This design was run with a modified .lib file in place of the original IHP SG13G2 PDK's. Gate delays, capacitances and power were changed (see the excerpt below), so these are not the results of the original IHP SG13G2. The PDK's .lef, .gds and wire RC files are unchanged.

==> config.mk <==
export PLATFORM = ihp-sg13g2
export DESIGN_NAME = load_store_unit
export DESIGN_NICKNAME = d
export VERILOG_FILES = /design/src/rtl/lsu_pkg.sv /design/src/rtl/lsu_align.sv /design/src/rtl/load_store_unit.sv
export SDC_FILE = /design/constraint.sdc
export NUM_CORES = 1
export LEC_CHECK = 0
export BUFFER_PORTS_ARGS = -buffer_cell sg13g2_buf_4
export CORE_MARGIN = 17
export CORE_UTILIZATION = 40
export CTS_CLUSTER_SIZE = 8
export DETAILED_ROUTE_END_ITERATION = 8
export LIB_FILES = /design/modified/sg13g2_stdcell_typ_1p20V_25C.lib
export PLACE_DENSITY = 0.71
export SLEW_MARGIN = 5
export SYNTH_ARGS = -nofsm -noshare
export SYNTH_HDL_FRONTEND = slang
export SYNTH_SLANG_ARGS = --single-unit
==> constraint.sdc <==
create_clock -name clk -period 1.11 [get_ports clk]
set_clock_uncertainty 0.2 [all_clocks]
set_input_delay 0.0555 -clock clk [delete_from_list [all_inputs] [get_ports clk]]
set_output_delay 0.0555 -clock clk [all_outputs]
set_load 0.005 [all_outputs]
==> src/rtl/lsu_pkg.sv <==
// Shared types for the load/store unit: access-size encodings, FSM states,
// and the legality check applied to every accepted request.
package lsu_pkg;

    localparam int ADDR_W      = 7;
    localparam int WORD_ADDR_W = 5;
    localparam int DATA_W      = 32;

    typedef enum logic [1:0] {
        SIZE_BYTE = 2'b00,
        SIZE_HALF = 2'b01,
        SIZE_WORD = 2'b10,
        SIZE_ILL  = 2'b11
    } size_e;

    typedef enum logic [1:0] {
        ST_IDLE,
        ST_ACCESS,
        ST_WRITE,
        ST_RESP
    } state_e;

    // A request is bad when its size is illegal or its address is not
    // naturally aligned to that size.
    function automatic logic is_bad_req(input size_e size, input logic [1:0] addr_lo);
        logic bad;
        case (size)
            SIZE_BYTE: bad = 1'b0;
            SIZE_HALF: bad = addr_lo[0];
            SIZE_WORD: bad = (addr_lo != 2'b00);
            default:   bad = 1'b1;
        endcase
        return bad;
    endfunction

endpackage

==> src/rtl/lsu_align.sv <==
// Lane handling for the load/store unit: picks the addressed byte/half out of
// a memory word with sign or zero extension, and merges sub-word store data
// into the word read back from memory.
module lsu_align
    import lsu_pkg::*;
(
    input  logic [DATA_W-1:0] rd_data,
    input  logic [1:0]        addr_lo,
    input  size_e             size,
    input  logic              is_unsigned,
    input  logic [DATA_W-1:0] wdata,
    output logic [DATA_W-1:0] load_data,
    output logic [DATA_W-1:0] merged_data
);

    logic [4:0]  byte_off;
    logic [7:0]  byte_sel;
    logic [15:0] half_sel;

    // Little-endian lane selection: byte lane addr_lo, half lane addr_lo[1]
    always_comb begin
        byte_off = {addr_lo, 3'b000};
        byte_sel = rd_data[byte_off +: 8];
        half_sel = addr_lo[1] ? rd_data[31:16] : rd_data[15:0];
    end

    // Extend the selected lane to a full word for load results
    always_comb begin
        case (size)
            SIZE_BYTE: load_data = {{24{~is_unsigned & byte_sel[7]}}, byte_sel};
            SIZE_HALF: load_data = {{16{~is_unsigned & half_sel[15]}}, half_sel};
            default:   load_data = rd_data;
        endcase
    end

    // Replace the target lane of the read word with the store data
    always_comb begin
        // NOTE: assigning a full default before the case keeps every path
        // driven, so no latch is inferred for the untouched lanes.
        merged_data = rd_data;
        case (size)
            SIZE_BYTE: merged_data[byte_off +: 8] = wdata[7:0];
            SIZE_HALF: begin
                if (addr_lo[1]) merged_data[31:16] = wdata[15:0];
                else            merged_data[15:0]  = wdata[15:0];
            end
            default:   merged_data = wdata;
        endcase
    end

endmodule

==> src/rtl/load_store_unit.sv <==
// Single-outstanding load/store unit in front of a 32-word asynchronous-read
// memory. Loads and word stores take one memory cycle; byte/half stores do a
// read-modify-write over two cycles. Bad requests answer at once with an error.
module load_store_unit
    import lsu_pkg::*;
(
    input  logic                   clk,
    input  logic                   rst,
    input  logic                   req_valid,
    output logic                   req_ready,
    input  logic                   req_is_store,
    input  logic [1:0]             req_size,
    input  logic                   req_unsigned,
    input  logic [ADDR_W-1:0]      req_addr,
    input  logic [DATA_W-1:0]      req_wdata,
    output logic                   resp_valid,
    input  logic                   resp_ready,
    output logic [DATA_W-1:0]      resp_rdata,
    output logic                   resp_err,
    output logic [WORD_ADDR_W-1:0] mem_addr,
    output logic [DATA_W-1:0]      mem_wr_data,
    output logic                   mem_wr_en,
    input  logic [DATA_W-1:0]      mem_rd_data
);

    state_e              state_q,    state_d;
    logic                is_store_q, is_store_d;
    size_e               size_q,     size_d;
    logic                unsigned_q, unsigned_d;
    logic [ADDR_W-1:0]   addr_q,     addr_d;
    logic [DATA_W-1:0]   wdata_q,    wdata_d;
    logic [DATA_W-1:0]   merged_q,   merged_d;
    logic [DATA_W-1:0]   rdata_q,    rdata_d;
    logic                err_q,      err_d;

    logic [DATA_W-1:0]   load_data;
    logic [DATA_W-1:0]   merged_data;

    lsu_align u_align (
        .rd_data     (mem_rd_data),
        .addr_lo     (addr_q[1:0]),
        .size        (size_q),
        .is_unsigned (unsigned_q),
        .wdata       (wdata_q),
        .load_data   (load_data),
        .merged_data (merged_data)
    );

    // NOTE: reset forces IDLE asynchronously, so ready is also gated by rst to
    // stay low for the whole time reset is held.
    assign req_ready  = (state_q == ST_IDLE) & rst;
    assign resp_valid = (state_q == ST_RESP);
    assign resp_rdata = rdata_q;
    assign resp_err   = err_q;
    assign mem_addr   = addr_q[ADDR_W-1:2];

    // Next-state, request capture and memory strobe generation
    always_comb begin
        state_d     = state_q;
        is_store_d  = is_store_q;
        size_d      = size_q;
        unsigned_d  = unsigned_q;
        addr_d      = addr_q;
        wdata_d     = wdata_q;
        merged_d    = merged_q;
        rdata_d     = rdata_q;
        err_d       = err_q;
        mem_wr_en   = 1'b0;
        mem_wr_data = '0;

        case (state_q)
            ST_IDLE: begin
                if (req_valid && req_ready) begin
                    is_store_d = req_is_store;
                    size_d     = size_e'(req_size);
                    unsigned_d = req_unsigned;
                    addr_d     = req_addr;
                    wdata_d    = req_wdata;
                    rdata_d    = '0;
                    err_d      = is_bad_req(size_e'(req_size), req_addr[1:0]);
                    state_d    = err_d ? ST_RESP : ST_ACCESS;
                end
            end
            ST_ACCESS: begin
                if (!is_store_q) begin
                    rdata_d = load_data;
                    state_d = ST_RESP;
                end else if (size_q == SIZE_WORD) begin
                    mem_wr_en   = 1'b1;
                    mem_wr_data = wdata_q;
                    state_d     = ST_RESP;
                end else begin
                    merged_d = merged_data;
                    state_d  = ST_WRITE;
                end
            end
            ST_WRITE: begin
                mem_wr_en   = 1'b1;
                mem_wr_data = merged_q;
                state_d     = ST_RESP;
            end
            ST_RESP: begin
                if (resp_ready) state_d = ST_IDLE;
            end
            default: state_d = ST_IDLE;
        endcase
    end

    // State and request registers; reset abandons any access in flight
    always_ff @(posedge clk or negedge rst) begin
        if (!rst) begin
            state_q    <= ST_IDLE;
            is_store_q <= 1'b0;
            size_q     <= SIZE_BYTE;
            unsigned_q <= 1'b0;
            addr_q     <= '0;
            wdata_q    <= '0;
            merged_q   <= '0;
            rdata_q    <= '0;
            err_q      <= 1'b0;
        end else begin
            // NOTE: non-blocking updates so every flop samples pre-edge values.
            state_q    <= state_d;
            is_store_q <= is_store_d;
            size_q     <= size_d;
            unsigned_q <= unsigned_d;
            addr_q     <= addr_d;
            wdata_q    <= wdata_d;
            merged_q   <= merged_d;
            rdata_q    <= rdata_d;
            err_q      <= err_d;
        end
    end

endmodule
==> ihp-sg13g2_excerpts/config.mk <==
# From ihp-sg13g2/config.mk (excerpt)
# A value set with ?= is a default, which the design's own settings replace.
export DONT_USE_CELLS += \
sg13g2_lgcp_1 \
sg13g2_sighold \
sg13g2_slgcp_1 \
sg13g2_dfrbp_2
export CORE_MARGIN ?= 17.5
export PLACE_DENSITY ?= 0.65
export MIN_ROUTING_LAYER    ?= Metal2
export MAX_ROUTING_LAYER    ?= Metal5
==> ihp-sg13g2_excerpts/tech.lef <==
# From ihp-sg13g2/lef/sg13g2_tech.lef (excerpt)
LAYER Metal1
  TYPE ROUTING ;
  DIRECTION HORIZONTAL ;
  PITCH 0.42 ;
  WIDTH 0.16 ;
END Metal1
LAYER Metal2
  TYPE ROUTING ;
  DIRECTION VERTICAL ;
  PITCH 0.48 ;
  WIDTH 0.20 ;
END Metal2
LAYER Metal3
  TYPE ROUTING ;
  DIRECTION HORIZONTAL ;
  PITCH 0.42 ;
  WIDTH 0.20 ;
END Metal3
LAYER Metal4
  TYPE ROUTING ;
  DIRECTION VERTICAL ;
  PITCH 0.48 ;
  WIDTH 0.20 ;
END Metal4
LAYER Metal5
  TYPE ROUTING ;
  DIRECTION HORIZONTAL ;
  PITCH 0.42 ;
  WIDTH 0.20 ;
END Metal5
# From ihp-sg13g2/lef/sg13g2_stdcell.lef (excerpt)
SITE CoreSite
  CLASS CORE ;
  SIZE 0.48 BY 3.78 ;
END CoreSite
==> ihp-sg13g2_excerpts/setRC.tcl <==
# From ihp-sg13g2/setRC.tcl (excerpt)
# Resistance in kohm and capacitance in pF, per um of wire. Final timing uses extracted values instead.
set_layer_rc -layer Metal2 -resistance 2.53519E-03 -capacitance 1.69121E-04
set_layer_rc -layer Metal3 -resistance 1.54329E-03 -capacitance 1.82832E-04
set_layer_rc -layer Metal4 -resistance 6.31424E-04 -capacitance 1.66454E-04
set_layer_rc -layer Metal5 -resistance 6.84051E-04 -capacitance 8.57431E-05
set_wire_rc -signal -resistance 2.07259E-03 -capacitance 1.73072E-04
set_wire_rc -clock -resistance 2.48603E-03 -capacitance 1.44812E-04
==> ihp-sg13g2_excerpts/modified/cells.lib <==
/* Modified .lib (not the original IHP SG13G2 values) */
/* Excerpt of the modified library that the flow read. It holds, for a selection of cell families,
   the type with the most total area after synthesis (run 1). It also covers part of the worst setup
   path after layout (run 1). Delay tables are given for some arcs of that path, cut to the rows and
   columns near its slews and loads. Of an arc's conditions, only those that set its delay on the
   path are kept. The other tables are samples, cut to their first index points. Everything else is
   left out. */
/* /design/modified/sg13g2_stdcell_typ_1p20V_25C.lib (modified) */
library (sg13g2_stdcell_typ_1p20V_25C) {
  delay_model : table_lookup;
  capacitive_load_unit (1,pf);
  leakage_power_unit : "1pW";
  time_unit : "1ns";
  voltage_unit : "1V";
  nom_voltage : 1.2;
  power_lut_template (POWER_7x7ds1) {
    variable_1 : input_transition_time;
    variable_2 : total_output_net_capacitance;
  }
  lu_table_template (TIMING_DELAY_7x7ds1) {
    variable_1 : input_net_transition;
    variable_2 : total_output_net_capacitance;
  }
  power_lut_template (passive_POWER_7x1ds1) {
    variable_1 : input_transition_time;
  }
  cell (sg13g2_a22oi_1) {
    area : 10.8486;
    cell_leakage_power : 70.8212;
    pin (Y) {
      direction : "output";
      function : "!((A1*A2)+(B1*B2))";
      timing () {
        related_pin : "B1";
        timing_sense : negative_unate;
        timing_type : combinational;
        when : "(A1 * !A2)";
        cell_fall (TIMING_DELAY_7x7ds1) {
          index_1 ("0.0186, 0.0966");
          index_2 ("0.001, 0.0234, 0.039");
          values ( \
            "0.0302529, 0.102043, 0.15126", \
            "0.0501069, 0.130727, 0.180518" \
          );
        }
      }
      internal_power () {
        related_pin : "B2";
        rise_power (POWER_7x7ds1) {
          index_1 ("0.0186, 0.0966, 0.174");
          index_2 ("0.001, 0.0234");
          values ( \
            "0.00515506, 0.00564184", \
            "0.00462752, 0.00519138", \
            "0.00473192, 0.00515271" \
          );
        }
      }
    }
    pin (A1) {
      direction : "input";
      capacitance : 0.00251392;
    }
    pin (A2) {
      direction : "input";
      capacitance : 0.00250751;
    }
    pin (B1) {
      direction : "input";
      capacitance : 0.00246067;
    }
    pin (B2) {
      direction : "input";
      capacitance : 0.00244247;
    }
  }
  cell (sg13g2_and3_1) {
    area : 12.7008;
    cell_leakage_power : 89.4638;
    pin (X) {
      direction : "output";
      function : "(A*B*C)";
      timing () {
        related_pin : "A";
        timing_sense : positive_unate;
        timing_type : combinational;
        cell_rise (TIMING_DELAY_7x7ds1) {
          index_1 ("0.0186, 0.0966");
          index_2 ("0.001, 0.0234, 0.039");
          values ( \
            "0.0593343, 0.109235, 0.138251", \
            "0.080322, 0.13056, 0.159766" \
          );
        }
      }
    }
    pin (A) {
      direction : "input";
      capacitance : 0.00233286;
    }
    pin (B) {
      direction : "input";
      capacitance : 0.00231326;
    }
    pin (C) {
      direction : "input";
      capacitance : 0.00232068;
    }
  }
  cell (sg13g2_buf_1) {
    area : 7.2576;
    cell_leakage_power : 75.0156;
    pin (X) {
      direction : "output";
      function : "A";
    }
    pin (A) {
      direction : "input";
      capacitance : 0.00169754;
    }
  }
  cell (sg13g2_buf_4) {
    area : 14.5152;
    pin (X) {
      direction : "output";
      function : "A";
      timing () {
        related_pin : "A";
        timing_sense : positive_unate;
        timing_type : combinational;
        cell_rise (TIMING_DELAY_7x7ds1) {
          index_1 ("0.0186, 0.0966");
          index_2 ("0.001, 0.0936");
          values ( \
            "0.0432262, 0.0893479", \
            "0.0686628, 0.115506" \
          );
        }
      }
    }
    pin (A) {
      direction : "input";
      capacitance : 0.00277661;
    }
  }
  cell (sg13g2_buf_8) {
    area : 23.5872;
    pin (X) {
      direction : "output";
      function : "A";
      timing () {
        related_pin : "A";
        timing_sense : positive_unate;
        timing_type : combinational;
        cell_rise (TIMING_DELAY_7x7ds1) {
          index_1 ("0.0186, 0.0966");
          index_2 ("0.001, 0.1872");
          values ( \
            "0.0340809, 0.0785137", \
            "0.0571439, 0.102294" \
          );
        }
      }
    }
    pin (A) {
      direction : "input";
      capacitance : 0.00642433;
    }
  }
  cell (sg13g2_dfrbpq_1) {
    area : 48.9888;
    cell_leakage_power : 541.147;
    pin (Q) {
      direction : "output";
      function : "IQ";
    }
    pin (CLK) {
      direction : "input";
      capacitance : 0.00216035;
      internal_power () {
        rise_power (passive_POWER_7x1ds1) {
          index_1 ("0.0186, 0.0966");
          values ( \
            "0.0111573, 0.0107671" \
          );
        }
      }
    }
    pin (D) {
      direction : "input";
      capacitance : 0.0011073;
    }
    pin (RESET_B) {
      direction : "input";
      capacitance : 0.00396759;
    }
    ff (IQ,IQN) {
      clear : "RESET_B'";
      clocked_on : "CLK";
      next_state : "D";
    }
  }
  cell (sg13g2_dfrbpq_2) {
    area : 50.8032;
    pin (Q) {
      direction : "output";
      function : "IQ";
      timing () {
        related_pin : "CLK";
        timing_sense : non_unate;
        timing_type : rising_edge;
        cell_fall (TIMING_DELAY_7x7ds1) {
          index_1 ("0.0186, 0.0966");
          index_2 ("0.001, 0.0468, 0.078");
          values ( \
            "0.161792, 0.222294, 0.256301", \
            "0.198242, 0.258674, 0.292718" \
          );
        }
      }
    }
    pin (CLK) {
      direction : "input";
      capacitance : 0.00216767;
    }
    pin (D) {
      direction : "input";
      capacitance : 0.00111016;
    }
    pin (RESET_B) {
      direction : "input";
      capacitance : 0.00400196;
    }
    ff (IQ,IQN) {
      clear : "RESET_B'";
      clocked_on : "CLK";
      next_state : "D";
    }
  }
  cell (sg13g2_inv_1) {
    area : 5.4432;
    cell_leakage_power : 37.8019;
    pin (Y) {
      direction : "output";
      function : "!(A)";
      timing () {
        related_pin : "A";
        timing_sense : negative_unate;
        timing_type : combinational;
        cell_rise (TIMING_DELAY_7x7ds1) {
          index_1 ("0.0186, 0.0966");
          index_2 ("0.001, 0.0234");
          values ( \
            "0.0166574, 0.0687665", \
            "0.0322651, 0.103177" \
          );
        }
      }
    }
    pin (A) {
      direction : "input";
      capacitance : 0.00229396;
    }
  }
  cell (sg13g2_mux2_1) {
    area : 18.144;
    cell_leakage_power : 142.877;
    pin (X) {
      direction : "output";
      function : "(!S*A0)+(S*A1)";
      timing () {
        related_pin : "A0";
        timing_sense : positive_unate;
        timing_type : combinational;
        cell_rise (TIMING_DELAY_7x7ds1) {
          index_1 ("0.0186, 0.0966, 0.174");
          index_2 ("0.001, 0.0234, 0.039");
          values ( \
            "0.06221, 0.117818, 0.152772", \
            "0.0901744, 0.146045, 0.181074", \
            "0.109204, 0.165778, 0.20092" \
          );
        }
      }
      internal_power () {
        related_pin : "S";
        rise_power (POWER_7x7ds1) {
          index_1 ("0.0186, 0.0966");
          index_2 ("0.001, 0.0234");
          values ( \
            "0.0103475, 0.0107814", \
            "0.0102434, 0.0106553" \
          );
        }
      }
    }
    pin (A0) {
      direction : "input";
      capacitance : 0.00183516;
    }
    pin (A1) {
      direction : "input";
      capacitance : 0.00190384;
    }
    pin (S) {
      direction : "input";
      capacitance : 0.0033332;
    }
  }
  cell (sg13g2_nand2_1) {
    area : 7.2576;
    cell_leakage_power : 73.121;
    pin (Y) {
      direction : "output";
      function : "!(A*B)";
    }
    pin (A) {
      direction : "input";
      capacitance : 0.00239532;
    }
    pin (B) {
      direction : "input";
      capacitance : 0.00247184;
    }
  }
  cell (sg13g2_nand2b_2) {
    area : 14.5152;
    pin (Y) {
      direction : "output";
      function : "!(!A_N*B)";
      timing () {
        related_pin : "A_N";
        timing_sense : positive_unate;
        timing_type : combinational;
        cell_fall (TIMING_DELAY_7x7ds1) {
          index_1 ("0.0186, 0.0966");
          index_2 ("0.001, 0.0468");
          values ( \
            "0.0909507, 0.203292", \
            "0.132178, 0.244761" \
          );
        }
      }
    }
    pin (A_N) {
      direction : "input";
      capacitance : 0.00182573;
    }
    pin (B) {
      direction : "input";
      capacitance : 0.004661;
    }
  }
  cell (sg13g2_nor3_1) {
    area : 9.072;
    cell_leakage_power : 55.1488;
    pin (Y) {
      direction : "output";
      function : "!(A+B+C)";
    }
    pin (A) {
      direction : "input";
      capacitance : 0.00237867;
    }
    pin (B) {
      direction : "input";
      capacitance : 0.00238759;
    }
    pin (C) {
      direction : "input";
      capacitance : 0.00229002;
    }
  }
  cell (sg13g2_nor4_2) {
    area : 21.7728;
    pin (Y) {
      direction : "output";
      function : "!(A+B+C+D)";
      timing () {
        related_pin : "D";
        timing_sense : negative_unate;
        timing_type : combinational;
        cell_rise (TIMING_DELAY_7x7ds1) {
          index_1 ("0.0186, 0.0966");
          index_2 ("0.001, 0.0468, 0.078");
          values ( \
            "0.0523034, 0.285528, 0.440685", \
            "0.0726912, 0.307046, 0.462803" \
          );
        }
      }
    }
    pin (A) {
      direction : "input";
      capacitance : 0.00454952;
    }
    pin (B) {
      direction : "input";
      capacitance : 0.00451656;
    }
    pin (C) {
      direction : "input";
      capacitance : 0.00448093;
    }
    pin (D) {
      direction : "input";
      capacitance : 0.00437184;
    }
  }
  cell (sg13g2_o21ai_1) {
    area : 9.072;
    cell_leakage_power : 113.976;
    pin (Y) {
      direction : "output";
      function : "!((A1+A2)*B1)";
      timing () {
        related_pin : "A1";
        timing_sense : negative_unate;
        timing_type : combinational;
        cell_rise (TIMING_DELAY_7x7ds1) {
          index_1 ("0.0186, 0.0966, 0.174");
          index_2 ("0.001, 0.0234, 0.039");
          values ( \
            "0.0487943, 0.163248, 0.241618", \
            "0.0696043, 0.186903, 0.265481", \
            "0.0831353, 0.207148, 0.286013" \
          );
        }
      }
    }
    pin (A1) {
      direction : "input";
      capacitance : 0.00236009;
    }
    pin (A2) {
      direction : "input";
      capacitance : 0.00233842;
    }
    pin (B1) {
      direction : "input";
      capacitance : 0.00224674;
    }
  }
  cell (sg13g2_or2_1) {
    area : 9.072;
    cell_leakage_power : 89.6181;
    pin (X) {
      direction : "output";
      function : "(A+B)";
      timing () {
        related_pin : "A";
        timing_sense : positive_unate;
        timing_type : combinational;
        cell_rise (TIMING_DELAY_7x7ds1) {
          index_1 ("0.0186, 0.0966, 0.174");
          index_2 ("0.001, 0.0234");
          values ( \
            "0.0360747, 0.0782982", \
            "0.0598595, 0.102418", \
            "0.0751981, 0.118313" \
          );
        }
      }
    }
    pin (A) {
      direction : "input";
      capacitance : 0.00207375;
    }
    pin (B) {
      direction : "input";
      capacitance : 0.00192958;
    }
  }
}
# results with the modified .lib
Yosys cells after proc, flatten, opt, wreduce, memory -nomap -nowiden
Index checks and enable logic that the tools add are counted.
{"block": "word_totals", "register_bits": 110, "inputBits": 79, "output_inout_bits": 73, "wordCells": 62}
{"block": "op_classes", "n_addsub": 1, "eq_ne": 10, "shifts": 3, "n_mux": 24, "n_bitwise": 5, "n_reduce_logical": 10}
{"operator": "$pmux W32 S2", "count": 4}
{"operator": "$mux W32", "count": 4}
{"operator": "$mux W16", "count": 3}
{"operator": "$bwmux W32", "count": 1}
{"operator": "$shift A8 B7 Y32 const A", "count": 1}
{"operator": "$shiftx A32 B6 Y8", "count": 1}
{"operator": "$shiftx A8 B7 Y32", "count": 1}
{"operator": "$eq A2 B2 Y1 const B", "count": 4}
{"operator": "$pmux W2 S4", "count": 1}
{"operator": "$neg A5 Y7", "count": 1}
{"operator": "$eq A2 B1 Y1 const B", "count": 3}
{"operator": "$logic_not A2 Y1", "count": 3}
{"operator": "$mux W1", "count": 6}
{"operator": "$mux W2", "count": 3}
{"operator": "$reduce_and A3 Y1", "count": 2}
{"operator": "$ne A2 B1 Y1 const B", "count": 2}
{"operator": "$reduce_and A2 Y1", "count": 2}
{"operator": "$reduce_bool A2 Y1", "count": 2}
{"operator": "$and A1 B1 Y1", "count": 3}
{"operator": "$pmux W1 S3", "count": 1}
{"operator": "$ne A2 B2 Y1 const B", "count": 1}
{"operator": "$not A1 Y1", "count": 2}
{"operator": "$pmux W1 S2", "count": 1}
{"operator": "$logic_and A1 B1 Y1", "count": 1}

Longest topological paths before layout
Gate-level depths: netlist (run 1).
{"block": "depth", "depth_word": 8, "ltp_mapped": 8, "mapped_depth_nobuf": 4}

By module
A second synthesis (run 1) with hierarchy kept.
{"block": "hier_totals", "hier_cells": 650, "hier_area_um2": 11342.0}
{"mod": "load_store_unit", "instances": 1, "cells_each": 405, "area_each_um2": 8970.4, "seq_area_each_um2": 5388.8}
{"mod": "lsu_align", "instances": 1, "cells_each": 245, "area_each_um2": 2371.6, "seq_area_each_um2": 0.0}

Worst setup path after synthesis (run 1)
OpenSTA, ideal clock, no wires.
{"block": "synth_path", "path_kind": "reg-to-reg", "startpoint": "register addr_q[1]", "endpoint": "register rdata_q[16], in the netlist resp_rdata[16]", "setup_time_ns": 0.113, "arrival_time_ns": 0.622, "required_time_ns": 0.797, "path_slack_ns": 0.175, "path_stages_with_launch": 8, "n_path_buf": 3, "synth_period_minus_slack_ns": 0.935, "cell_sequence": "dfrbpq_1 buf_8 mux2_1 nand4_1 a21o_1 buf_4 buf_16 nand2_2"}
{"block": "synth_between", "elab_chain_cells": 5, "word_cells_on_any_way": 7, "cone_classes": "shift (1); mux (4); bitwise (2)"}
{"item": "start: declaration", "line": "load_store_unit.sv:30", "source": "logic [ADDR_W-1:0] addr_q, addr_d;"}
{"item": "start signal: assignment", "line": "load_store_unit.sv:127", "source": "addr_q <= addr_d;"}
{"item": "$shiftx A32 B6 Y8 / $mux W16 (equally long branches)", "line": "lsu_align.sv:23, lsu_align.sv:24"}
{"item": "$and A1 B1 Y1, on equally long branches", "line": "lsu_align.sv:30, lsu_align.sv:31"}
{"item": "$pmux W32 S2 *", "line": "lsu_align.sv:29", "source": "case (size)"}
{"item": "$mux W32 *", "line": "load_store_unit.sv:85", "source": "if (!is_store_q) begin"}
{"item": "$pmux W32 S2 *", "line": "load_store_unit.sv:71", "source": "case (state_q)"}
{"item": "end signal: assignment", "line": "load_store_unit.sv:130", "source": "rdata_q <= rdata_d;"}
{"item": "end: declaration", "line": "load_store_unit.sv:33", "source": "logic [DATA_W-1:0] rdata_q, rdata_d;"}
Mark *: on every way between the ends. The rest lies on a longest branch, timed or not. The select of a mux whose other input is x is not followed.
A chain may end at the register's enable or synchronous reset.

Worst setup path in the final report (run 1)
{"block": "layout_path", "startpoint": "register state_q[1]", "endpoint": "output mem_wr_data[29]"}
{"block": "layout_between", "elab_chain_cells": 2, "word_cells_on_any_way": 3, "cone_classes": "eq/ne (2); mux (1)"}
{"item": "start: declaration", "line": "load_store_unit.sv:26", "source": "state_e state_q, state_d;"}
{"item": "start signal: assignment", "line": "load_store_unit.sv:123", "source": "state_q <= state_d;"}
{"item": "$eq A2 B2 Y1 / $eq A2 B1 Y1 (equally long branches)", "line": "load_store_unit.sv:71"}
{"item": "$pmux W32 S2 *", "line": "load_store_unit.sv:71"}
{"item": "end: declaration", "line": "load_store_unit.sv:21", "source": "output logic [DATA_W-1:0] mem_wr_data,"}
Mark *: on every way between the ends. The rest lies on a longest branch, timed or not.

Use of the excerpt's cells after synthesis (run 1)
{"lib_cell": "dfrbpq_1", "count": 110, "area_um2": 5388.8}
{"lib_cell": "a22oi_1", "count": 101, "area_um2": 1095.7}
{"lib_cell": "mux2_1", "count": 44, "area_um2": 798.3}
{"lib_cell": "o21ai_1", "count": 60, "area_um2": 544.3}
{"lib_cell": "inv_1", "count": 74, "area_um2": 402.8}
{"lib_cell": "nand2_1", "count": 41, "area_um2": 297.6}
{"lib_cell": "buf_1", "count": 37, "area_um2": 268.5}
{"lib_cell": "buf_8", "count": 7, "area_um2": 165.1}
{"lib_cell": "buf_4", "count": 11, "area_um2": 159.7}
{"lib_cell": "and3_1", "count": 9, "area_um2": 114.3}
{"lib_cell": "nor3_1", "count": 11, "area_um2": 99.8}
{"lib_cell": "or2_1", "count": 5, "area_um2": 45.4}
{"lib_cell": "nand2b_2", "count": 2, "area_um2": 29.0}
{"lib_cell": "types not in the excerpt (23)", "count": 150, "area_um2": 1549.5}
{"lib_cell": "total", "count": 662, "area_um2": 10958.8}

Cell delays on the worst setup path of the routed design (run 1)
Loads are pin plus wire capacitance. Wire resistance can move a delay away from a plain table lookup.
{"block": "layout_launch", "path_kind": "reg-to-output", "launch_clock_arrival_ns": 0.1484}
{"lib_cell": "dfrbpq_2", "pins": "CLK to Q", "edges": "rise to fall", "input_wire_delay_ns": 0.0000, "input_slew_ns": 0.0151, "output_load_pF": 0.0067, "cell_delay_ns": 0.1677, "out_arrival_ns": 0.3161}
{"lib_cell": "nand2b_2", "pins": "A_N to Y", "edges": "fall to fall", "input_wire_delay_ns": 0.0001, "input_slew_ns": 0.0241, "output_load_pF": 0.0100, "cell_delay_ns": 0.1159, "out_arrival_ns": 0.4320}
{"lib_cell": "nor4_2", "pins": "D to Y", "edges": "fall to rise", "input_wire_delay_ns": 0.0001, "input_slew_ns": 0.0508, "output_load_pF": 0.0044, "cell_delay_ns": 0.0781, "out_arrival_ns": 0.5102}
{"lib_cell": "buf_2", "pins": "A to X", "edges": "rise to rise", "input_wire_delay_ns": 0.0000, "input_slew_ns": 0.0846, "output_load_pF": 0.0236, "cell_delay_ns": 0.0748, "out_arrival_ns": 0.5850}
{"lib_cell": "buf_8", "pins": "A to X", "edges": "rise to rise", "input_wire_delay_ns": 0.0002, "input_slew_ns": 0.0360, "output_load_pF": 0.0189, "cell_delay_ns": 0.0435, "out_arrival_ns": 0.6287}
{"lib_cell": "buf_4", "pins": "A to X", "edges": "rise to rise", "input_wire_delay_ns": 0.0003, "input_slew_ns": 0.0143, "output_load_pF": 0.0273, "cell_delay_ns": 0.0548, "out_arrival_ns": 0.6838}
{"lib_cell": "a22oi_1", "pins": "B1 to Y", "edges": "rise to fall", "input_wire_delay_ns": 0.0003, "input_slew_ns": 0.0259, "output_load_pF": 0.0031, "cell_delay_ns": 0.0389, "out_arrival_ns": 0.7230}
{"lib_cell": "inv_1", "pins": "A to Y", "edges": "fall to rise", "input_wire_delay_ns": 0.0000, "input_slew_ns": 0.0409, "output_load_pF": 0.0080, "cell_delay_ns": 0.0392, "out_arrival_ns": 0.7622}
{"lib_cell": "buf_4", "pins": "A to X", "edges": "rise to rise", "input_wire_delay_ns": 0.0001, "input_slew_ns": 0.0349, "output_load_pF": 0.0078, "cell_delay_ns": 0.0520, "out_arrival_ns": 0.8142}
{"block": "layout_path_end", "arrival_time_ns": 0.8143, "required_time_ns": 0.8545, "path_slack_ns": 0.0402}

# results with the modified .lib
==> results of run 1 <==
[per-layer routing]
metal / vias up / global-route usage [%]
Metal5: - / 0
Metal4: 0 / 0.235
Metal3: 187 / 16.6
Metal2: 2826 / 24.1
Metal1: 3021 / -
[through the flow]
stage	util (%)	total power, µW	hold slack [ns]	setup TNS (ns)	setup slack (ns)
4_1_cts	57.1	19100	0.0578	-0.00130	-0.00130
2_1_floorplan	-	13000	-0.0637	0	0.175
3_3_place_gp	49.3	15700	-0.0194	0	0.0452
6_report	57.9	19300	0.0548	0	0.0402
5_1_grt	57.9	20200	0.0516	-0.0139	-0.00556
3_5_place_dp	49.3	15800	-0.0126	0	0.0136
[what timing repair did]
item,4_1_cts,5_1_grt
pin swaps,2,7
gates resized for setup,15,15
endpoints found under the setup margin,33,70
hold buffers,78,0
hold endpoints to repair,124,0
setup buffers,2,14
[final timing paths]
| check | to | depth (start not counted) | startpoint |
|---|---|---|---|
| max | mem_wr_data[29] | 8 | state_q[1] |
| min | merged_q[23] | 2 | merged_q[23] |
| max reg2reg | merged_q[30] | 6 | state_q[0] |
| min reg2reg | merged_q[23] | 2 | merged_q[23] |
| max in group asynchronous | wdata_q[18] | 6 | rst |
| min in group asynchronous | resp_rdata[0] | 3 | rst |
[flip-flops by register name (all words and copies together) (netlist names)]
register    count
wdata_q        32
addr_q          7
resp_rdata     32
state_q         2
unsigned_q      1
merged_q       32
is_store_q      1
size_q          2
resp_err        1
[area by class of cell]
type | count | area (µm²) | share of cell area [%]
clock buffer | 17 | 749 | 4.83
sequential | 110 | 5400 | 34.8
inverter | 76 | 426 | 2.75
clock inverter | 2 | 10.9 | 0.0701
multi-input combinational | 401 | 4360 | 28.1
timing repair buffer | 365 | 4580 | 29.5
[worst register-to-register path, stage by stage (launching register included)]
cell	delay [ns]
dfrbpq_2	0.19
nor2b_2	0.11
nand3b_1	0.13
buf_1	0.11
buf_1	0.07
a221oi_1	0.08
a22oi_1	0.05
[power groups by stage]
stage	combinational, µW	clock, µW	sequential, µW
final	7480	3010	8790
after global routing	8120	3170	8950
after CTS	7260	3030	8810
after detailed placement	7000	0	8810
after global placement	6920	0	8780
after floorplan	4610	0	8370
[placed cells by master, fill, tap and decap left out]
cell and n:
nor2b_1 8, nor2_1 9, inv_2 1, mux2_1 44
nand3_1 15, nor4_2 1, nand2b_2 2, dlygate4sd3_1 78
nor3_1 10, nand2_1 41, buf_1 112, nor2_2 2
nand2_2 11, inv_1 75, buf_4 153, or2_1 5
a221oi_1 15, buf_2 17, dfrbpq_1 105, nor3_2 3
a21oi_2 1, and3_1 9, and4_1 1, a22oi_1 101
nand2b_1 18, o21ai_1 60, buf_16 16, nand4_1 3
a21oi_1 26, nand3b_1 2, dfrbpq_2 5, or4_1 1
buf_8 6, inv_4 2, a21o_1 1, or3_1 1
and2_1 7, nor2b_2 4
[logic make-up (layout without fill, tap and decap cells)]
group | count (synthesis) | after routing | synth area share [%]
AND/OR/NAND/NOR | 153 | 153 | 12.9
multiplexers | 44 | 44 | 7.28
AO/OA/AOI/OAI | 204 | 204 | 19.4
buffers and inverters | 151 | 460 | 11.2
flip-flops | 110 | 110 | 49.2
==> implementation parameters, run 1 <==
Parameter                              Value

Power
  P per Cell Area    1240 nW/µm²
  Switching part of the total power    24.9%
  Maximum ir drop on the vdd rail    44.5 mV
  Internal power consumption    14500 µW
  Combinational fraction of design power    38.8%
  Net switching power figure    4800 µW
  Leakage    0.679 µW
  Clock share of power    15.6%
  Part of the power in registers    45.6%

Detailed routing
  Average via count per standard cell    6.21
  Detail Route Metal3 WL    13700 µm
  DRC violation count after routing    0
  Total Metal4 wirelength after detailed routing    1330 µm
  Remaining antenna violation count    0
  Iteration count of the initial detailed-routing pass    4
  Routed length per instance    30.6 µm
  Violation count after the first detailed-route iteration    460
  Metal2 routed wirelength after detailed routing    14700 µm
  Vias after detailed routing    6034
  Max layer used    Metal4
  WL final    29700 µm

Timing
  Achievable clock frequency    0.935 GHz
  Shortest clock period the worst path allows after layout    1.07 ns
  Slew at the pin closest to its max-slew limit    0.245 ns
  Worst-case headroom to the max-slew limit    90.2%
  Finish-stage setup viols    0
  Final cycle utilization of the critical path    96.4%
  Number of hold violations in the final report    0
  Unrepaired setup endpoints after global routing    yes
  Number of max-fanout violations in the final report    1
  Max-slew violation total from the final report    0

Yosys
  Number of different library cells in the post-synthesis netlist    36
  Top cells by area in the synthesized netlist    dfrbpq_1, a22oi_1, mux2_1
  Share of the synthesized area in the top cell type    49.2%
  Mapped Nets    741
  Sequential fraction of the synthesis area    49.2%
  Most frequently used flop master after synthesis    dfrbpq_1
  Dominant cell by count in the synthesized netlist    dfrbpq_1
  Synthesized area divided by synthesized cell count    16.6 µm²
  Leading cell types by count after synthesis    dfrbpq_1, a22oi_1, inv_1
  Yosys top cell by area    dfrbpq_1
  Post-synthesis cell area    11000 µm²
  Count of state elements after synthesis    110
  Cell count after synthesis    662
  Synth warn    1

Clocking
  Root buf cell    buf_8
  Insertion delay of the later-clocked pin in the worst-skew pair    0.15 ns
  TritonCTS clock tree    built
  CTS H-Tree Depth    4
  CTS buffer count    17
  TritonCTS Sinks    110
  Longest Clk Path Bufs    2
  Clock-pin slew of the registers on the worst-case setup and hold paths    0.02 ns

Global route
  Global route total overflow    0
  Vias in the first global route    6284
  Overall Global Routing Usage    10.0%
  Global-route wire length before repair    44800 µm
  Maximum number of pins on one net before global-route repair    17
  Initial antenna violation count    0

Critical path
  Worst Path Class, Setup    reg2out
  Largest stage delay on the critical path    0.17 ns
  R2r setup slk    0.05 ns
  Data arrival time at the worst-slack endpoint    0.81 ns
  CP delay by family, top    buffers and inverters
  Crit path buf inv count    5
  Dominant cell type by count on the critical path    buf_4
  Req. time, crit path    0.85 ns
  Crit end category    output pin
  Kind of start point of the critical path    flip-flop
  Critical-path cell with the highest stage delay    dfrbpq_2
  Maximum net fanout on the critical path    7
  Ordered cell list for the critical path    nand2b_2, nor4_2, buf_2, buf_8, buf_4, a22oi_1, inv_1, buf_4

Cells and area
  Synth-to-Final Area Change    41.6%
  Non-filler instance count after layout    971
  Post-Layout Inst Area    15500 µm²
  Fraction of final layout cells with drive strength greater than 1    23.1%
  Final nets    1050
  Diode insertion count for antenna repair    0
  Count of filler cells inserted in the layout    1413

Floorplanning
  Ports    152
  DIE HEIGHT    200 µm
  Area enclosed by the die boundary    39800 µm²
  Starting utilization of the core area    40.8%
  Core Box Area    26800 µm²
  Floorplan row count    43
  Tap cell count    0
  Die X    200 µm

Flow run
  Number of maximum-capacitance violations    0

Place
  HPWL reported at the end of detailed placement    23200 µm
  Cell count after placement    858
  Instance area at placement    13200 µm²
  Weighted congestion reported at the end of routability-driven placement    0.549
  Quantity of I/O buffers inserted on ports    151

Status
  Failing checks    max-fanout violations
  Outcome    complete, but fails checks

Worst hold path
  Worst Hold Class    reg2reg
No activity file was read; power rests on OpenSTA's default activity.
==> inputs of run 2 (changes only) <==
- CORE_UTILIZATION: 40 -> 50
- PLACE_DENSITY: 0.71 -> 0.84
- SYNTH_HIERARCHICAL: default -> 1
# results with the modified .lib
==> implementation parameters, run 2 <==
Parameter                              Value

Timing
  Unrepaired setup endpoints after global routing    yes
  Shortest clock period the worst path allows after layout    1.16 ns
  Slew at the pin closest to its max-slew limit    0.185 ns
  Worst-case headroom to the max-slew limit    92.6%
  Number of max-fanout violations in the final report    1
  Final cycle utilization of the critical path    104%
  Number of hold violations in the final report    0
  Finish-stage setup viols    33
  Fin worst setup slack    -0.0459 ns
  Achievable clock frequency    0.865 GHz
  Max-slew violation total from the final report    0

Yosys
  Yosys top cell by area    dfrbpq_1
  Most frequently used flop master after synthesis    dfrbpq_1
  Count of state elements after synthesis    110
  Synthesized area divided by synthesized cell count    17.5 µm²
  Top cells by area in the synthesized netlist    dfrbpq_1, mux2_1, a21o_1
  Leading cell types by count after synthesis    dfrbpq_1, mux2_1, a21o_1
  Cell count after synthesis    650
  Post-synthesis cell area    11300 µm²
  Sequential fraction of the synthesis area    47.5%
  Dominant cell by count in the synthesized netlist    dfrbpq_1
  Number of different library cells in the post-synthesis netlist    27
  Share of the synthesized area in the top cell type    47.5%
  Mapped Nets    729
  Synth warn    4

Power
  Part of the power in registers    43.1%
  Total Power    21000 µW
  Clock share of power    14.4%
  P per Cell Area    1280 nW/µm²
  Maximum ir drop on the vdd rail    28.8 mV
  Internal power consumption    15700 µW
  Switching part of the total power    25.2%
  Net switching power figure    5300 µW
  Combinational fraction of design power    42.5%
  Leakage    0.425 µW

Detailed routing
  DRC violation count after routing    0
  Iteration count of the initial detailed-routing pass    5
  WL final    32200 µm
  Remaining antenna violation count    0
  Routed length per instance    32.9 µm
  Average via count per standard cell    6.61
  Violation count after the first detailed-route iteration    663
  Vias after detailed routing    6473

Cells and area
  Count of filler cells inserted in the layout    824
  Diode insertion count for antenna repair    0
  Fraction of final layout cells with drive strength greater than 1    25.2%
  Leading cell type in the layout, fill and taps excluded    buf_4
  Post-Layout Inst Area    16400 µm²
  Synth-to-Final Area Change    44.7%
  Final nets    1058
  Leading cell types in the layout, fill and taps excluded    buf_4, dfrbpq_1, mux2_1, buf_1, dlygate4sd3_1

Global route
  Global-route wire length before repair    46900 µm
  Maximum number of pins on one net before global-route repair    17
  Metal2 GRT Util    31.2%
  Overall Global Routing Usage    12.2%
  Vias in the first global route    6260
  Metal3 track demand over resource    18.0%
  Initial antenna violation count    0
  Metal4 usage in global routing    1.22%
  GRT busiest layer    Metal2
  Global route total overflow    0

Critical path
  Data arrival time at the worst-slack endpoint    0.90 ns
  Crit path buf inv count    4
  Largest stage delay on the critical path    0.20 ns
  Maximum net fanout on the critical path    5
  Crit end category    output pin
  Ordered cell list for the critical path    nor2b_1, nor2b_1, buf_1, buf_2, buf_2, a21o_1, buf_4
  Kind of start point of the critical path    flip-flop
  Critical-path cell with the highest stage delay    dfrbpq_2
  Worst Path Class, Setup    reg2out
  CP delay by family, top    simple AND/OR/NAND/NOR gates
  Req. time, crit path    0.85 ns

Floorplanning
  DIE HEIGHT    185 µm
  Starting utilization of the core area    51.2%
  Die X    185 µm
  Ports    152
  Floorplan row count    39
  Area enclosed by the die boundary    34100 µm²
  Core Box Area    22100 µm²
  Tap cell count    0

Clocking
  Root buf cell    buf_8
  Insertion delay of the later-clocked pin in the worst-skew pair    0.15 ns
  CTS buffer count    17
  TritonCTS clock tree    built
  TritonCTS Sinks    110
  Longest Clk Path Bufs    2
  Clock-pin slew of the registers on the worst-case setup and hold paths    0.01 ns
  CTS H-Tree Depth    4

Worst hold path
  Worst Hold Class    reg2reg

Status
  Failing checks    max-fanout violations, negative setup slack
  Outcome    complete, but fails checks

Place
  Quantity of I/O buffers inserted on ports    151
  Weighted congestion reported at the end of routability-driven placement    0.556
  HPWL reported at the end of detailed placement    23400 µm
  Instance area at placement    13900 µm²

Flow run
  Number of maximum-capacitance violations    0
## run 2: cell types whose count changed after synthesis, moves of 10 or more
cell / before / now
nand3_1: 15 / 5
and2_1: 7 / 36
o21ai_1: 60 / 44
nor3_1: 11 / 34
a21o_1: 1 / 76
a221oi_1: 15 / 5
nand2_1: 41 / 27
mux2_1: 44 / 96
a22oi_1: 101 / 43
nand2_2: 11 / 0
buf_4: 11 / 1
a21oi_1: 26 / 5
nand2b_1: 18 / 7
## run 2: path summary, 6_finish.rpt
check / slack, ns / cells after the start / startpoint / end
setup / recovery: -0.05 / 7 / size_q[0] / mem_wr_data[8]
hold / removal: 0.07 / 1 / resp_rdata[25] / resp_rdata[25]
setup reg to reg: -0.03 / 10 / addr_q[1] / resp_rdata[26]
hold reg to reg: 0.07 / 1 / resp_rdata[25] / resp_rdata[25]
max in group asynchronous: 0.22 / 5 / rst / resp_rdata[18]
min in group asynchronous: 0.09 / 2 / rst / resp_rdata[25]
## run 2: kinds of logic after synthesis
kind of cell / synth area share [%]
AO/OA/AOI/OAI: 17.2
AND/OR/NAND/NOR: 11.8
buffers and inverters: 8.13
flip-flops: 47.5
multiplexers: 15.4
## run 2: metal layers
layer	wire length [µm]	share of wire (%)
Metal5	58	0.18
Metal3	13100	41
Metal4	3200	9.9
Metal2	15800	49
## run 2: cell type report
cell class	count	area (µm²)	share of cell area (%)
clock buffer	17	749	4.56
inverter	66	361	2.20
clock inverter	2	10.9	0.0663
timing repair buffer	367	4710	28.7
multi-input combinational	417	5180	31.6
sequential	110	5400	32.9
## run 2: per-stage QoR
step | TNS (ns) | setup WS [ns] | utilization, % | hold slack, ns | instances
floorplan | 0 | 0.0275 | - | -0.0505 | 650
global route | -2.70 | -0.105 | 74.1 | 0.0495 | 979
finish | -0.517 | -0.0459 | 74.1 | 0.0734 | 979
detailed placement | -0.114 | -0.0398 | 62.5 | 0.00246 | 860
global placement | 0 | 0.0249 | 62.5 | 0.00194 | 860
CTS | 0 | 0.00246 | 72.1 | 0.0550 | 963
## run 2: timing repair
action,in CTS,in global routing
hold buffers,79,0
endpoints found under the setup margin,48,81
pin swaps,1,16
endpoints found under the hold margin,115,0
setup buffers,5,17
gates resized for setup,13,58
## run 2: power by group through the flow
stage | logic, µW | clock network [µW] | registers, µW
3_5_place_dp | 7840 | 0 | 9030
6_report | 8940 | 3020 | 9070
4_1_cts | 8200 | 3020 | 9030
2_1_floorplan | 5330 | 0 | 8570
5_1_grt | 9530 | 3170 | 9210
3_3_place_gp | 7580 | 0 | 8960
==> inputs of run 3 (changes only) <==
- SETUP_SLACK_MARGIN: default -> 0.02
- clock period: 1.11 -> 1.2 ns (I/O delays scaled with it)
# results with the modified .lib
==> implementation parameters, run 3 (synthesis gave the netlist of run 2 again) <==
Parameter                              Value

Place
  Weighted congestion reported at the end of routability-driven placement    0.561
  HPWL reported at the end of detailed placement    22800 µm
  Quantity of I/O buffers inserted on ports    151
  Instance area at placement    13700 µm²
  Worst slack, placed    0.0180 ns

Clocking
  Clock-pin slew of the registers on the worst-case setup and hold paths    0.02 ns
  Insertion delay of the later-clocked pin in the worst-skew pair    0.15 ns
  Root buf cell    buf_8
  TritonCTS Sinks    110
  TritonCTS clock tree    built
  Longest Clk Path Bufs    2
  CTS buffer count    17
  CTS H-Tree Depth    4

Critical path
  Data arrival time at the worst-slack endpoint    1.00 ns
  Maximum net fanout on the critical path    6
  Req. time, crit path    1.03 ns
  Crit end category    flip-flop
  Dominant cell type by count on the critical path    mux2_1
  Largest stage delay on the critical path    0.16 ns
  Ordered cell list for the critical path    nor2b_2, nand2b_2, buf_1, buf_2, mux2_1, mux2_1, mux2_1
  Critical-path cell with the highest stage delay    dfrbpq_1
  Worst Path Class, Setup    reg2reg
  Kind of start point of the critical path    flip-flop

Flow run
  Number of maximum-capacitance violations    0

Global route
  Initial antenna violation count    0
  Maximum number of pins on one net before global-route repair    17
  Global route total overflow    0
  Global-route wire length before repair    46300 µm
  Vias in the first global route    6189
  Overall Global Routing Usage    12.1%

Detailed routing
  Iteration count of the initial detailed-routing pass    5
  Violation count after the first detailed-route iteration    493
  Remaining antenna violation count    0
  WL final    30900 µm
  Vias after detailed routing    6269
  Routed length per instance    32.2 µm
  DRC violation count after routing    0
  Average via count per standard cell    6.53

Cells and area
  Leading cell types in the layout, fill and taps excluded    buf_4, dfrbpq_1, buf_1
  Leading cell type in the layout, fill and taps excluded    buf_4
  Synth-to-Final Area Change    40.9%
  Fraction of final layout cells with drive strength greater than 1    21.1%
  Final nets    1039
  Post-Layout Inst Area    16000 µm²
  Count of filler cells inserted in the layout    867
  Diode insertion count for antenna repair    0

Floorplanning
  Die X    185 µm
  Starting utilization of the core area    51.2%
  Floorplan row count    39
  Core Box Area    22100 µm²
  Tap cell count    0
  DIE HEIGHT    185 µm
  Area enclosed by the die boundary    34100 µm²
  Ports    152

Power
  P per Cell Area    1190 nW/µm²
  Leakage    0.439 µW
  Total Power    19000 µW
  Maximum ir drop on the vdd rail    18.9 mV

Timing
  Finish-stage setup viols    0
  TNS Setup    0 ns
  Slew at the pin closest to its max-slew limit    0.222 ns
  Max-slew violation total from the final report    0
  Final cycle utilization of the critical path    97.7%
  Shortest clock period the worst path allows after layout    1.17 ns
  Unrepaired setup endpoints after global routing    yes
  Number of hold violations in the final report    0
  Achievable clock frequency    0.853 GHz
  Number of max-fanout violations in the final report    1
  Fin worst setup slack    0.0280 ns
  Worst-case headroom to the max-slew limit    91.1%

Status
  Outcome    complete, but fails checks
  Failing checks    max-fanout violations

Worst hold path
  Worst Hold Class    reg2reg
## run 3: changes by cell type in the layout (fill, tap and decap cells not counted), sizes merged
cell	previous run	this run
buf	305	285
dlygate4sd3	79	80
## run 3: per-stage QoR
stage | utilization [%] | hold slack, ns | cells
3_3_place_gp | 61.9 | 0.00603 | 844
6_report | 72.2 | 0.0709 | 960
5_1_grt | 72.2 | 0.0665 | 960
4_1_cts | 71.4 | 0.0605 | 945
3_5_place_dp | 61.9 | 0.00699 | 844
2_1_floorplan | - | -0.0459 | 650
## run 3: final cells by class
cell class / instances / area, µm² / area share, %
sequential: 110 / 5400 / 33.8
timing repair buffer: 348 / 4390 / 27.5
clock inverter: 2 / 10.9 / 0.0681
multi-input combinational: 417 / 5070 / 31.7
clock buffer: 17 / 749 / 4.69
inverter: 66 / 361 / 2.26
## run 3: report_power, final
group          switching (µW)  total [µW]  internal (µW)
combinational            2940        7750           4810
clock                     891        2820           1930
sequential                906        8410           7500
## run 3: layer usage
metal	global-route usage (%)	up-vias	wire, µm
Metal1	-	2956	-
Metal2	31.2	2970	15600
Metal3	17.8	336	12800
Metal4	0.972	7	2380
Metal5	0	-	52
## run 3: timing repair
action / in CTS / in global routing
setup buffers: 2 / 15
hold buffers: 80 / 0
gates resized for setup: 8 / 20
endpoints found under the setup margin: 36 / 82
pin swaps: 2 / 4
cloned: 0 / 0
endpoints found under the hold margin: 109 / 0
## run 3: path summary, 6_finish.rpt
kind,from,to,slack (ns),cells past startpoint
max,addr_q[0],merged_q[21],0.03,7
max reg2reg,addr_q[0],merged_q[21],0.03,7
min reg2reg,resp_rdata[19],resp_rdata[19],0.07,1
min in group asynchronous,rst,resp_rdata[20],0.10,2
max in group asynchronous,rst,addr_q[0],0.25,6
min,resp_rdata[19],resp_rdata[19],0.07,1
## run 3: critical path: cells and delay by family, from the launching register on
kind	cells	cell delay, ns
multiplexers	3	0.34
AND/OR/NAND/NOR	2	0.26
flip-flops	1	0.16
buffers and inverters	2	0.10
